$ cat src/rtl/collision_detector_pkg.sv
// Shared constants and state encoding for the collision detector, game FSM and renderer.
// STAT_W_DEFAULT only exists when COLLISION_STATS_EN is defined.
package collision_detector_pkg;

    typedef enum logic {
        ST_IDLE = 1'b0,
        ST_SCAN = 1'b1
    } state_t;

    localparam int unsigned THRESHOLD_DEFAULT = 4;
    localparam int unsigned CNT_W_DEFAULT     = 10;
`ifdef COLLISION_STATS_EN
    localparam int unsigned STAT_W_DEFAULT    = 16;
`endif

endpackage

$ cat src/rtl/collision_detector_sat_counter.sv
// Saturating up-counter with synchronous clear (clear wins over increment).
// at_threshold compares the current registered value against THRESHOLD.
module sat_counter
    import collision_detector_pkg::*;
#(
    parameter int unsigned W         = CNT_W_DEFAULT,
    parameter int unsigned THRESHOLD = THRESHOLD_DEFAULT
) (
    input  logic         clk,
    input  logic         reset,
    input  logic         clr,
    input  logic         inc,
    output logic [W-1:0] value,
    output logic         at_threshold
);

    always_ff @(posedge clk or posedge reset) begin
        if (reset) begin
            value <= '0;
        end else if (clr) begin
            value <= '0;
        end else if (inc && (value != '1)) begin
            value <= value + 1'b1;
        end
    end

    assign at_threshold = (32'(value) >= THRESHOLD);

endmodule

$ cat src/rtl/collision_detector.sv
// Per-frame wall-overlap detector producing collided_new / collided_old for the game FSM.
// Define COLLISION_STATS_EN to add the lifetime stat_frames / stat_new_hits / stat_old_hits outputs.
module collision_detector
    import collision_detector_pkg::*;
#(
    parameter int unsigned THRESHOLD = THRESHOLD_DEFAULT,
`ifdef COLLISION_STATS_EN
    parameter int unsigned STAT_W    = STAT_W_DEFAULT,
`endif
    parameter int unsigned CNT_W     = CNT_W_DEFAULT
) (
    input  logic clk,
    input  logic reset,
    input  logic frame_start,
    input  logic frame_end,
    input  logic pixel_valid,
    input  logic player_new_px,
    input  logic player_old_px,
    input  logic wall_px,
    input  logic enable,
    input  logic game_reset,
    input  logic revert_player,
    output logic collided_new,
    output logic collided_old,
    output logic frame_busy
`ifdef COLLISION_STATS_EN
    ,
    output logic [STAT_W-1:0] stat_frames,
    output logic [STAT_W-1:0] stat_new_hits,
    output logic [STAT_W-1:0] stat_old_hits
`endif
);

    state_t           state;
    logic             grace;
    logic             grace_armed;
    logic             start_accept;
    logic             frame_done;
    logic             count_ok;
    logic             inc_new;
    logic             inc_old;
    logic             cnt_clr;
    logic             hit_new;
    logic             hit_old;
    logic             at_thr_new;
    logic             at_thr_old;
    logic [CNT_W-1:0] cnt_new;
    logic [CNT_W-1:0] cnt_old;

    // Counters only ever run in SCAN after a clearing frame_start, so the flag can be
    // predicted from the current count plus this cycle's increment.
    always_comb begin
        start_accept = enable & frame_start & ~frame_end;
        frame_done   = enable & frame_end & (state == ST_SCAN);
        count_ok     = ~game_reset & enable & ~frame_start & ~frame_end
                     & pixel_valid & (state == ST_SCAN);
        inc_new      = count_ok & player_new_px & wall_px & ~grace;
        inc_old      = count_ok & player_old_px & wall_px;
        cnt_clr      = game_reset | start_accept;
        hit_new      = at_thr_new | (inc_new & (32'(cnt_new) == THRESHOLD - 1));
        hit_old      = at_thr_old | (inc_old & (32'(cnt_old) == THRESHOLD - 1));
    end

    sat_counter #(
        .W         (CNT_W),
        .THRESHOLD (THRESHOLD)
    ) u_cnt_new (
        .clk          (clk),
        .reset        (reset),
        .clr          (cnt_clr),
        .inc          (inc_new),
        .value        (cnt_new),
        .at_threshold (at_thr_new)
    );

    sat_counter #(
        .W         (CNT_W),
        .THRESHOLD (THRESHOLD)
    ) u_cnt_old (
        .clk          (clk),
        .reset        (reset),
        .clr          (cnt_clr),
        .inc          (inc_old),
        .value        (cnt_old),
        .at_threshold (at_thr_old)
    );

    always_ff @(posedge clk or posedge reset) begin
        if (reset) begin
            state        <= ST_IDLE;
            collided_new <= 1'b0;
            collided_old <= 1'b0;
            frame_busy   <= 1'b0;
        end else if (game_reset || !enable || frame_end) begin
            state        <= ST_IDLE;
            collided_new <= 1'b0;
            collided_old <= 1'b0;
            frame_busy   <= 1'b0;
        end else if (frame_start) begin
            state        <= ST_SCAN;
            collided_new <= 1'b0;
            collided_old <= 1'b0;
            frame_busy   <= 1'b1;
        end else if (state == ST_SCAN) begin
            collided_new <= hit_new;
            collided_old <= hit_old;
        end
    end

    // Grace lasts through the first frame that starts strictly after the revert pulse.
    always_ff @(posedge clk or posedge reset) begin
        if (reset) begin
            grace       <= 1'b0;
            grace_armed <= 1'b0;
        end else if (game_reset) begin
            grace       <= 1'b0;
            grace_armed <= 1'b0;
        end else if (revert_player) begin
            grace       <= 1'b1;
            grace_armed <= 1'b0;
        end else if (grace) begin
            if (frame_done && grace_armed) begin
                grace       <= 1'b0;
                grace_armed <= 1'b0;
            end else if (start_accept) begin
                grace_armed <= 1'b1;
            end
        end
    end

`ifdef COLLISION_STATS_EN
    sat_counter #(
        .W         (STAT_W),
        .THRESHOLD (1)
    ) u_stat_frames (
        .clk          (clk),
        .reset        (reset),
        .clr          (game_reset),
        .inc          (frame_done),
        .value        (stat_frames),
        .at_threshold ()
    );

    sat_counter #(
        .W         (STAT_W),
        .THRESHOLD (1)
    ) u_stat_new_hits (
        .clk          (clk),
        .reset        (reset),
        .clr          (game_reset),
        .inc          (frame_done & collided_new),
        .value        (stat_new_hits),
        .at_threshold ()
    );

    sat_counter #(
        .W         (STAT_W),
        .THRESHOLD (1)
    ) u_stat_old_hits (
        .clk          (clk),
        .reset        (reset),
        .clr          (game_reset),
        .inc          (frame_done & collided_old),
        .value        (stat_old_hits),
        .at_threshold ()
    );
`endif

endmodule

$ cat config.mk
export PLATFORM = ihp-sg13g2
export DESIGN_NAME = collision_detector
export DESIGN_NICKNAME = d
export VERILOG_FILES = /design/src/rtl/collision_detector_pkg.sv /design/src/rtl/collision_detector_sat_counter.sv /design/src/rtl/collision_detector.sv
export SDC_FILE = /design/constraint.sdc
export NUM_CORES = 1
export LEC_CHECK = 0
export BUFFER_PORTS_ARGS = -buffer_cell sg13g2_buf_2
export CAP_MARGIN = 10
export CORE_MARGIN = 22
export CORE_UTILIZATION = 47
export CTS_CLUSTER_DIAMETER = 60
export DETAILED_ROUTE_END_ITERATION = 10
export HOLD_SLACK_MARGIN = 0.08
export PLACE_DENSITY = 0.71
export SKIP_CTS_REPAIR_TIMING = 1
export SLEW_MARGIN = 0
export SYNTH_ARGS = -nofsm -noshare
export SYNTH_HDL_FRONTEND = slang
export SYNTH_SLANG_ARGS = --single-unit
$ cat constraint.sdc
create_clock -name clk -period 3.6 [get_ports clk]
set_clock_uncertainty 0.05 [all_clocks]
set_input_delay 0.54 -clock clk [delete_from_list [all_inputs] [get_ports clk]]
set_output_delay 0.54 -clock clk [all_outputs]
set_load 0.005 [all_outputs]
== Word-level counts from Yosys, hierarchy flattened ==
Cells that the tools add are included.
Word-level totals
  register bits: 25
  input bits: 11
  output and inout port bits: 3
  logic and storage cells: 72
Operators by class
  add/subtract/negate cells: 2
  $lt $le $gt $ge: 2
  equality and inequality tests: 4
  multiplexer cells: 21
  bitwise gates (word level): 23
  reduce and logical (&&, ||, !) cells: 13
Operators with widths (count)
  $mux W10: 4
  $add A10 B1 Y10 const B: 2
  $eq A10 B2 Y1 const B: 2
  $ge A10 B3 Y1 const B: 2
  $ne A10 B10 Y1 const B: 2
  $mux W1: 17
  $and A1 B1 Y1: 16
  $reduce_bool A2 Y1: 3
  $reduce_bool A3 Y1: 2
  $not A1 Y1: 4
  $reduce_bool A4 Y1: 1
  $logic_and A1 B1 Y1: 3
  $or A1 B1 Y1: 3
  $logic_or A1 B1 Y1: 2
  $reduce_and A2 Y1: 1
  $logic_not A1 Y1: 1

== Logic depth before layout (Yosys ltp) ==
Gate-level depths: netlist (run 1).
  depth after elaboration: 14
  depth in mapped cells: 5
  gate-level depth less buffers: 4

== By module ==
Synthesis (run 1) repeated with hierarchy kept, for this count alone.
Second synthesis, totals
  cell total of the unflattened synthesis: 165
  area total of the unflattened synthesis: 2600.0 µm²
Modules (own cells, without submodules)
  sat_counter: instances 2, cells each 61, area an instance 994.3 µm², seq. area each 489.9 µm²
  collision_detector: instances 1, cells each 43, area an instance 611.5 µm², seq. area each 244.9 µm²

== Worst setup path before layout (run 1) ==
No wires, ideal clock.
  path kind: in2reg
  start: input port wall_px
  end: register u_cnt_old.value[3]
  setup time: 0.122 ns
  arrival: 1.275 ns
  required time: 3.428 ns
  setup slack: 2.153 ns
  cell stages on the path: 4
  path buffers: 0
  path through: and3_2 nand4_1 nor4_2 mux2_1
Between the ends
  word-level cells in the longest chain between the ends: 3
Ends and longest elaborated chain
  start, declared: RTL line collision_detector.sv:19  | input logic wall_px,
  $and A1 B1 Y1: RTL line collision_detector.sv:58  | inc_old = count_ok & player_old_px & wall_px;
  $logic_and A1 B1 Y1: RTL line collision_detector_sat_counter.sv:22  | end else if (inc && (value != '1)) begin
  $reduce_bool A2 Y1 (no source line)
  end signal, assigned: RTL line collision_detector_sat_counter.sv:23  | value <= value + 1'b1;
  end, declared: RTL line collision_detector_sat_counter.sv:13  | output logic [W-1:0] value,
No other way between the ends.
A chain may end at the register's enable or synchronous reset.

== Worst setup path in the final report (run 1) ==
  start: input port enable
  end: register u_cnt_new.value[4]
Between the ends
  word-level cells in the longest chain between the ends: 10
  elaborated cells on any way between the ends: 14
  those cells by class: mux: 1; bitwise: 11; reduce/logical: 2
Ends and longest elaborated chain
  start, declared: RTL line collision_detector.sv:20  | input logic enable,
  $and A1 B1 Y1 (3 in a row): RTL line collision_detector.sv:55  | count_ok = ~game_reset & enable & ~frame_start & ~frame_end
  $and A1 B1 Y1 (2 in a row): RTL line collision_detector.sv:56  | & pixel_valid & (state == ST_SCAN);
  $and A1 B1 Y1 (3 in a row): RTL line collision_detector.sv:57  | inc_new = count_ok & player_new_px & wall_px & ~grace;
  $logic_and A1 B1 Y1: RTL line collision_detector_sat_counter.sv:22
  $reduce_bool A2 Y1 (no source line)
  end signal, assigned: RTL line collision_detector_sat_counter.sv:23
  end, declared: RTL line collision_detector_sat_counter.sv:13
Parallel ways exist; a longest one is shown, timed or not.

==> results of run 1 <==
## through the flow
stage	hold slack, ps	utilization [%]	setup slack [ps]	std cells	total power (uW)
after CTS	269.6	53.46	2116	191	516.3
after detailed placement	256.9	51.83	1904	183	401.5
final	267.3	53.46	2108	191	512.1
after global placement	243.2	51.83	1929	183	400.5
after global routing	295.3	53.46	2018	191	527.5
after floorplan	229.3	-	2153	171	392.4
## worst register-to-register path, stage by stage (launching register included)
cell	delay (ps)
dfrbpq_1	230
nand4_1	380
nor4_2	350
nand3b_1	160
mux2_1	170
## synth_stat cells (all sizes together), types with 7 or more instances
| cell | number |
|---|---|
| nor3 | 11 |
| and4 | 8 |
| o21ai | 11 |
| nand4 | 8 |
| buf | 7 |
| inv | 10 |
| dfrbpq | 25 |
| nand3 | 10 |
| a21oi | 13 |
| and2 | 9 |
| mux2 | 9 |
| nor2 | 17 |
## layout make-up
class                           count  area (um2)  area share (%)
Multi-Input combinational cell    129        1383           47.48
Clock inverter                      3       16.33          0.5607
Clock buffer                        5       72.58           2.492
Timing Repair Buffer               19       161.5           5.545
Inverter                           10       54.43           1.869
Sequential cell                    25        1225           42.06
## cell families (layout without fill, tap and decap cells)
family          after synthesis  in the layout
compound gates               29             29
xor+xnor                      1              1
buf+inv                      17             37
flops                        25             25
mux                           9              9
simple gates                 90             90
## power by group
group	total, uW	switching (uW)	internal, uW
clock network	116	62.0	53.9
registers	376	0.876	375
logic	20.0	12.8	7.20
## how the worst max path moves through the flow
stage	slack [ps]	startpoint	cells past startpoint	to
2_1_floorplan	2150	wall_px	4	u_cnt_old.value[3]
3_3_place_gp	1930	wall_px	5	u_cnt_new.value[4]
3_5_place_dp	1900	enable	5	u_cnt_new.value[4]
4_1_cts	2120	wall_px	5	u_cnt_new.value[4]
5_1_grt	2020	enable	5	u_cnt_new.value[4]
6_report	2110	enable	5	u_cnt_new.value[4]
## routing by layer
layer   track usage, %  wire length, um  vias to the layer above
Metal5               0                0                        -
Metal4               0              111                        0
Metal3           6.877             1921                       30
Metal2           13.76             2880                      592
Metal1               -                -                      679
## registers in the layout (all words and copies together), names as in the netlist
signal,flops
collided_old,1
state,1
grace,1
u_cnt_new.value,10
grace_armed,1
collided_new,1
u_cnt_old.value,10
==> results_dict.tcl, run 1 <==
set metrics [dict create \
    slew_headroom_pct 83.01 \
    synthSimpleGateAreaFrac_pct 33.85 \
    clock.fmax_mhz 670.3 \
    cp_slowest_cell "nand4_1" \
    ys.flop_type "dfrbpq_1" \
    synth_cells 171 \
    die_h_um 120.0 \
    synth_cell_type_count 29 \
    die_area_mm2 0.01441 \
    root_buffer "buf_4" \
    seq_area_frac_synth_pct 45.06 \
    fin_tns_setup_ps 0 \
    worst_pin_slew_ps 426.0 \
    ant_nets 0 \
    gr-usage-all-layers_pct 4.932 \
    rows 19 \
    critPathKind "in2reg" \
    clkSinkCount 25 \
    worstPathRequired_ps 3630 \
    wl_per_cell_um 25.72 \
    gp_congestion 0.4531 \
    io_buffers 13 \
    synthXorXnorAreaFrac_pct 0.5340 \
    grt_max_degree 9 \
    areaGrowthSynthToFinish_pct 7.143 \
    syn-mean-instance-area_um2 15.89 \
    n_tap_cell 0 \
    hold_class "reg2reg" \
    h-tree-depth 2 \
    synth_comb_area_leader "simple AND/OR/NAND/NOR gates" \
    crit_path_max_incr_delay_ps 380 \
    powerDensity_mw_per_mm2 175.8 \
    cts_buffers 5 \
    cts.path.max_buffers 2 \
    end_kind "flip-flop" \
    synth_mux_area_share_pct 6.008 \
    ys_warn_count 1 \
    synthesis.area_mm2 0.002718 \
    post-dp-hpwl_um 3725 \
    insertedDiodeCount 0 \
    outcome "finished clean" \
    clk_latency_ps 200 \
    ir_drop_v 0.001162 \
    drv_fanout 0 \
    worstHoldStart "grace_armed" \
    r2r-start "u_cnt_old.value[0]" \
    cts_tree "built" \
    setup_viol 0 \
    vias_per_cell 6.812 \
    hold_viol 0 \
    drt-initial-drc-count 81 \
    startpoint_type "input pin" \
    final_area_mm2 0.002912 \
    fin_crit_sh_pct 41.44 \
    netlist.area_leader.share_pct 45.06 \
    n_fill_cell 317 \
    critical_path.top_delay_family "simple AND/OR/NAND/NOR gates" \
    finalCriticalPeriod_ps 1492 \
    start_util_pct 49.90 \
    drive_gt1_share_pct 12.04 \
    dr.pass1.iters 4 \
    crit_path_cell_trace "buf_2 > nor2b_2 > nand4_1 > nor3_1 > mux2_1" \
    power.leakage_uw 0.1663 \
    min_to "grace_armed" \
    clk_pin_slew_ps 50 \
    grt_pass1_wl_um 7797 \
    synth_largest_area_cell "dfrbpq_1" \
    ys_ff_latch 25 \
    drc 0 \
    maxCapViolCount 0 \
    final_cell_mix "dfrbpq_1 (25), nor2_1 (16), inv_1 (13), a21oi_1 (13), buf_2 (13)" \
    grt_pass1_vias 1247 \
    dpl_cell_area_mm2 0.002823 \
    cp_data_arrival_time_ps 1530 \
    overflow 0 \
    synth_compound_area_share_pct 10.48 \
    coreArea_mm2 0.005447 \
    final_common_cell "dfrbpq_1" \
    die_x_um 120.0 \
    vias 1301 \
    worstReg2RegEnd "u_cnt_old.value[1]" \
    final_nets 201 \
    worst-path-buf-inv 1 \
    ys_top_cells_by_area "dfrbpq_1 (45%), mux2_1 (6.0%), a21oi_1 (4.3%)" \
    drv_slew 0 \
    r2r_slack_ps 2160 \
    syn-num-nets 182 \
    io-pin-count 14 \
    hold_depth 2 \
    finalWirelength_um 4913 \
    worstRegToRegCells 4 \
    rsz0062_at_grt "no" \
    antenna_found_initial 0 \
    crit_path_max_fanout 8 \
]
No activity file was read; power rests on OpenSTA's default activity.
==> run 2, diff against run 1 <==
==> constraint.sdc (replaced) <==
create_clock -name clk -period 1.54 [get_ports clk]
set_clock_uncertainty 0.05 [all_clocks]
set_input_delay 0.231 -clock clk [delete_from_list [all_inputs] [get_ports clk]]
set_output_delay 0.231 -clock clk [all_outputs]
set_load 0.005 [all_outputs]
==> run 2 against run 1 <==
- setup slack worse by 1900 ps
- combinational power up 140%
- via count rose by 2.8%
- clock power is 130% higher
- first-iteration DRC count decreased by 1.2%
- global-route usage fell by 0.16 points
- largest cell class unchanged
==> results_dict.tcl, run 2 (synthesis gave the netlist of run 1 again) <==
set metrics [dict create \
    setup_viol 0 \
    worstPathRequired_ps 1570 \
    dp.cells 186 \
    grt_max_degree 9 \
    clk_pin_slew_ps 50 \
    areaGrowthSynthToFinish_pct 7.944 \
    n_tap_cell 0 \
    fin_crit_sh_pct 84.02 \
    hold_depth 2 \
    power.leakage_uw 0.1650 \
    startpoint_type "flip-flop" \
    io_buffers 13 \
    wl_per_cell_um 24.19 \
    h-tree-depth 2 \
    cp_slowest_cell "nand4_1" \
    vias 1338 \
    hold_class "in2reg" \
    final_util_pct 53.86 \
    clkSinkCount 25 \
    io-pin-count 14 \
    cp_data_arrival_time_ps 1320 \
    rsz0062_at_grt "no" \
    start_util_pct 49.90 \
    cts.path.max_buffers 2 \
    gr-usage-all-layers_pct 4.773 \
    largestRegisters "u_cnt_new.value (10), u_cnt_old.value (10)" \
    ir_drop_v 0.002164 \
    post-dp-hpwl_um 3608 \
    root_buffer "buf_4" \
    ant_nets 0 \
    die_h_um 120.0 \
    cts_tree "built" \
    grt_pass1_wl_um 7812 \
    worst_pin_slew_ps 295.0 \
    antenna_found_initial 0 \
    vias_per_cell 6.897 \
    r2r_slack_ps 250 \
    worstHoldStart "revert_player" \
    critPathKind "reg2reg" \
    dr.pass1.iters 4 \
    clock.fmax_mhz 772.9 \
    end_kind "flip-flop" \
    maxCapViolCount 0 \
    cts_buffers 5 \
    final_common_cell "dfrbpq_1" \
    crit_path_max_fanout 8 \
    crit_path_max_incr_delay_ps 290 \
    min_to "grace_armed" \
    grt_pass1_vias 1318 \
    gp_congestion 0.4531 \
    coreArea_mm2 0.005447 \
    critical_path.top_delay_family "simple AND/OR/NAND/NOR gates" \
    finalCriticalPeriod_ps 1294 \
    worstReg2RegEnd "u_cnt_old.value[3]" \
    rows 19 \
    powerDensity_mw_per_mm2 406.8 \
    outcome "finished clean" \
    drv_fanout 0 \
    final_nets 204 \
    drv_slew 0 \
    hold_viol 0 \
    die_area_mm2 0.01441 \
    crit_path_cell_trace "and3_2 > nand4_1 > nor4_2 > mux2_1" \
    finalWirelength_um 4692 \
    clk_latency_ps 190 \
    die_x_um 120.0 \
    fin_tns_setup_ps 0 \
    drive_gt1_share_pct 11.86 \
    drc 0 \
    overflow 0 \
    final_cell_mix "dfrbpq_1 (25), nor2_1 (16), inv_1 (13), a21oi_1 (13), buf_2 (13)" \
    drt-initial-drc-count 80 \
    worstRegToRegCells 4 \
    slew_headroom_pct 88.23 \
    worst-path-buf-inv 0 \
    fin_cells 194 \
    r2r-start "state" \
    insertedDiodeCount 0 \
    n_fill_cell 318 \
]
[run 2: cell count changes in the layout (fill, tap and decap cells not counted), sizes merged]
cell | before | now
buf | 24 | 27
[run 2: area by class of cell]
class | count | area, um2 | share of cell area (%)
Inverter | 10 | 54.43 | 1.855
Timing Repair Buffer | 22 | 183.3 | 6.246
Multi-Input combinational cell | 129 | 1383 | 47.12
Clock inverter | 3 | 16.33 | 0.5566
Sequential cell | 25 | 1225 | 41.74
Clock buffer | 5 | 72.58 | 2.474
[run 2: stage by stage]
stage	cell area, um2	hold slack, ps	power (uW)	setup WS (ps)
2_1_floorplan	2718	229.3	917.3	383.2
3_3_place_gp	2845	245.3	936.0	258.0
3_5_place_dp	2845	249.9	938.3	239.7
4_1_cts	2934	109.8	1203	242.0
5_1_grt	2934	112.4	1225	179.9
6_report	2934	114.5	1194	246.1
[run 2: how the worst max path moves through the flow]
stage	cells past startpoint	slack, ps	end	startpoint
3_5_place_dp	5	240	u_cnt_old.value[3]	enable
4_1_cts	4	240	u_cnt_old.value[3]	state
2_1_floorplan	4	380	u_cnt_old.value[3]	state
5_1_grt	4	180	u_cnt_old.value[3]	state
3_3_place_gp	5	260	u_cnt_old.value[3]	enable
6_report	4	250	u_cnt_old.value[3]	state
[run 2: per-layer routing]
layer | track usage (%) | vias up | wire [um]
Metal1 | - | 687 | -
Metal3 | 6.801 | 41 | 1906
Metal4 | 0.06711 | 0 | 166
Metal5 | 0 | - | 0
Metal2 | 13.05 | 610 | 2618
[run 2: worst register-to-register path, stage by stage (launching register included)]
cell and delay, ps:
dfrbpq_1 260, and3_2 200, nand4_1 290, nor4_2 190
mux2_1 190
[run 2: power breakdown]
group | switching, uW | internal (uW) | total (uW)
registers | 1.79 | 877 | 879
logic | 30.5 | 16.9 | 47.4
clock network | 141 | 126 | 267
total | 174 | 1020 | 1190
==> run 3, diff against run 2 <==
--- a/config.mk
+++ b/config.mk
@@ -12,7 +12,7 @@
 export CTS_CLUSTER_DIAMETER = 60
 export DETAILED_ROUTE_END_ITERATION = 10
 export HOLD_SLACK_MARGIN = 0.08
-export PLACE_DENSITY = 0.71
+export PLACE_DENSITY = 0.73
 export SKIP_CTS_REPAIR_TIMING = 1
 export SLEW_MARGIN = 0
 export SYNTH_ARGS = -nofsm -noshare
==> constraint.sdc (replaced) <==
create_clock -name clk -period 1.08 [get_ports clk]
set_clock_uncertainty 0.05 [all_clocks]
set_input_delay 0.162 -clock clk [delete_from_list [all_inputs] [get_ports clk]]
set_output_delay 0.162 -clock clk [all_outputs]
set_load 0.005 [all_outputs]
==> run 3 against run 2 <==
- the run now ends with setup timing unresolved
- power rose by 44%
- first-iteration DRC count rose by 75%
- non-clock buffer count rose by 38
- largest power group unchanged
==> results_dict.tcl, run 3 (synthesis gave the netlist of run 1 again) <==
set metrics [dict create \
    clk_pin_slew_ps 50 \
    powerDensity_mw_per_mm2 512.1 \
    start_util_pct 49.90 \
    metal2_usage_pct 12.89 \
    slew_headroom_pct 91.25 \
    fin_crit_sh_pct 100.7 \
    crit_path_max_incr_delay_ps 190 \
    rows 19 \
    antenna_found_initial 0 \
    pwr-share-seq_pct 73.1 \
    grt_pass1_wl_um 8352 \
    largestRegisters "u_cnt_new.value (10), u_cnt_old.value (10)" \
    finalCriticalPeriod_ps 1087 \
    min_to "grace" \
    h-tree-depth 2 \
    final_util_pct 61.46 \
    die_area_mm2 0.01441 \
    hold_class "in2reg" \
    ant_nets 0 \
    coreArea_mm2 0.005447 \
    r2r-start "state" \
    drc 0 \
    clock_power_share_pct 22.2 \
    gp_congestion 0.5508 \
    root_buffer "buf_4" \
    cts_tree "built" \
    r2r_slack_ps -7 \
    n_fill_cell 280 \
    die_x_um 120.0 \
    critPathKind "reg2reg" \
    switchingPower_uw 250.4 \
    ir_drop_v 0.004574 \
    power.leakage_uw 0.1490 \
    cts.path.max_buffers 2 \
    clock.fmax_mhz 919.8 \
    final_nets 242 \
    drive_gt1_share_pct 22.41 \
    vias 1521 \
    grt.busiest_layer "Metal2" \
    crit_path_max_fanout 6 \
    cp_slowest_cell "dfrbpq_2" \
    areaGrowthSynthToFinish_pct 23.16 \
    hold_viol 0 \
    crit_top_cell "o21ai_1" \
    combPwrFrac_pct 4.7 \
    grt_pass1_vias 1413 \
    violations "setup timing" \
    maxCapViolCount 0 \
    dr.pass1.iters 4 \
    worstHoldStart "game_reset" \
    end_kind "flip-flop" \
    drv_slew 0 \
    post-dp-hpwl_um 4036 \
    worst_pin_slew_ps 219.4 \
    startpoint_type "flip-flop" \
    overflow 0 \
    grt_max_degree 9 \
    io_buffers 13 \
    finalWirelength_um 5498 \
    intPower_uw 1464 \
    grt_use_metal4_pct 0 \
    clkSinkCount 25 \
    wl_per_cell_um 23.70 \
    die_h_um 120.0 \
    clk_latency_ps 200 \
    cp_data_arrival_time_ps 1120 \
    final_common_cell "buf_1" \
    worstReg2RegEnd "u_cnt_new.value[8]" \
    n_tap_cell 0 \
    drv_fanout 0 \
    whs_ps 144.8 \
    vias_per_cell 6.556 \
    crit_start "state" \
    gr-usage-all-layers_pct 5.127 \
    insertedDiodeCount 0 \
    io-pin-count 14 \
    worstPathRequired_ps 1110 \
    multi_input_area_mm2 0.001435 \
    setup_viol 1 \
    use_metal3_pct 8.212 \
    hold_depth 3 \
    switching_share_pct 14.60 \
    cts_buffers 5 \
    fin_ws_ps -7.188 \
    regArea_mm2 0.001230 \
    outcome "finished with violations" \
    rsz0062_at_grt "yes" \
    worstRegToRegCells 7 \
    drt-initial-drc-count 140 \
    crit_path_cell_trace "and3_2 > nand4_1 > buf_2 > buf_8 > buf_1 > o21ai_1 > o21ai_1" \
    final_cell_mix "buf_1 (32), dfrbpq_1 (22), buf_2 (22), inv_1 (13), nor2_1 (13)" \
]
## run 3: stage by stage
step                setup WS (ps)  power (uW)  cells  setup TNS (ps)  cell area [um2]
floorplan                  -31.43        1308    171          -49.96             2720
global placement           -38.38        1344    216          -139.4             3079
detailed placement         -67.94        1347    216          -612.9             3079
CTS                        -48.69        1721    224          -103.4             3168
global route               -54.04        1771    232          -390.3             3348
finish                     -7.188        1714    232          -7.188             3348
## run 3: worst max path at each step
stage / endpoint / slack [ps] / depth (start not counted)
floorplan: u_cnt_old.value[3] / -30 / 4
global placement: u_cnt_new.value[9] / -40 / 7
detailed placement: u_cnt_old.value[5] / -70 / 6
CTS: u_cnt_new.value[7] / -50 / 5
global route: u_cnt_new.value[8] / -50 / 7
finish: u_cnt_new.value[8] / -7 / 7
## run 3: critical path, delay by kind of cell, from the launching register on
family / cells / cell delay, ps
buffers and inverters: 3 / 290
AND/OR/NAND/NOR: 2 / 250
flip-flops: 1 / 190
AO/OA/AOI/OAI: 2 / 190
## run 3: metal layers
metal	routed length, um	vias up	part of all wire [%]
Metal5	0	-	0
Metal4	317	0	5.8
Metal3	2385	64	43
Metal2	2794	688	51
Metal1	-	769	-
## run 3: final cells by class
cell class	instances	area share, %
multi-input cells	129	42.87
repair buffers	60	16.10
inverters	10	1.626
clock inverters	3	0.4878
flip-flops and latches	25	36.75
clock buffers	5	2.168
## run 3: power groups by stage
stage / clock, uW / combinational (uW) / sequential, uW
6_report: 380 / 80.9 / 1250
5_1_grt: 431 / 88.6 / 1250
4_1_cts: 391 / 77.6 / 1250
3_5_place_dp: 0 / 76.8 / 1270
3_3_place_gp: 0 / 73.7 / 1270
2_1_floorplan: 0 / 37.8 / 1270
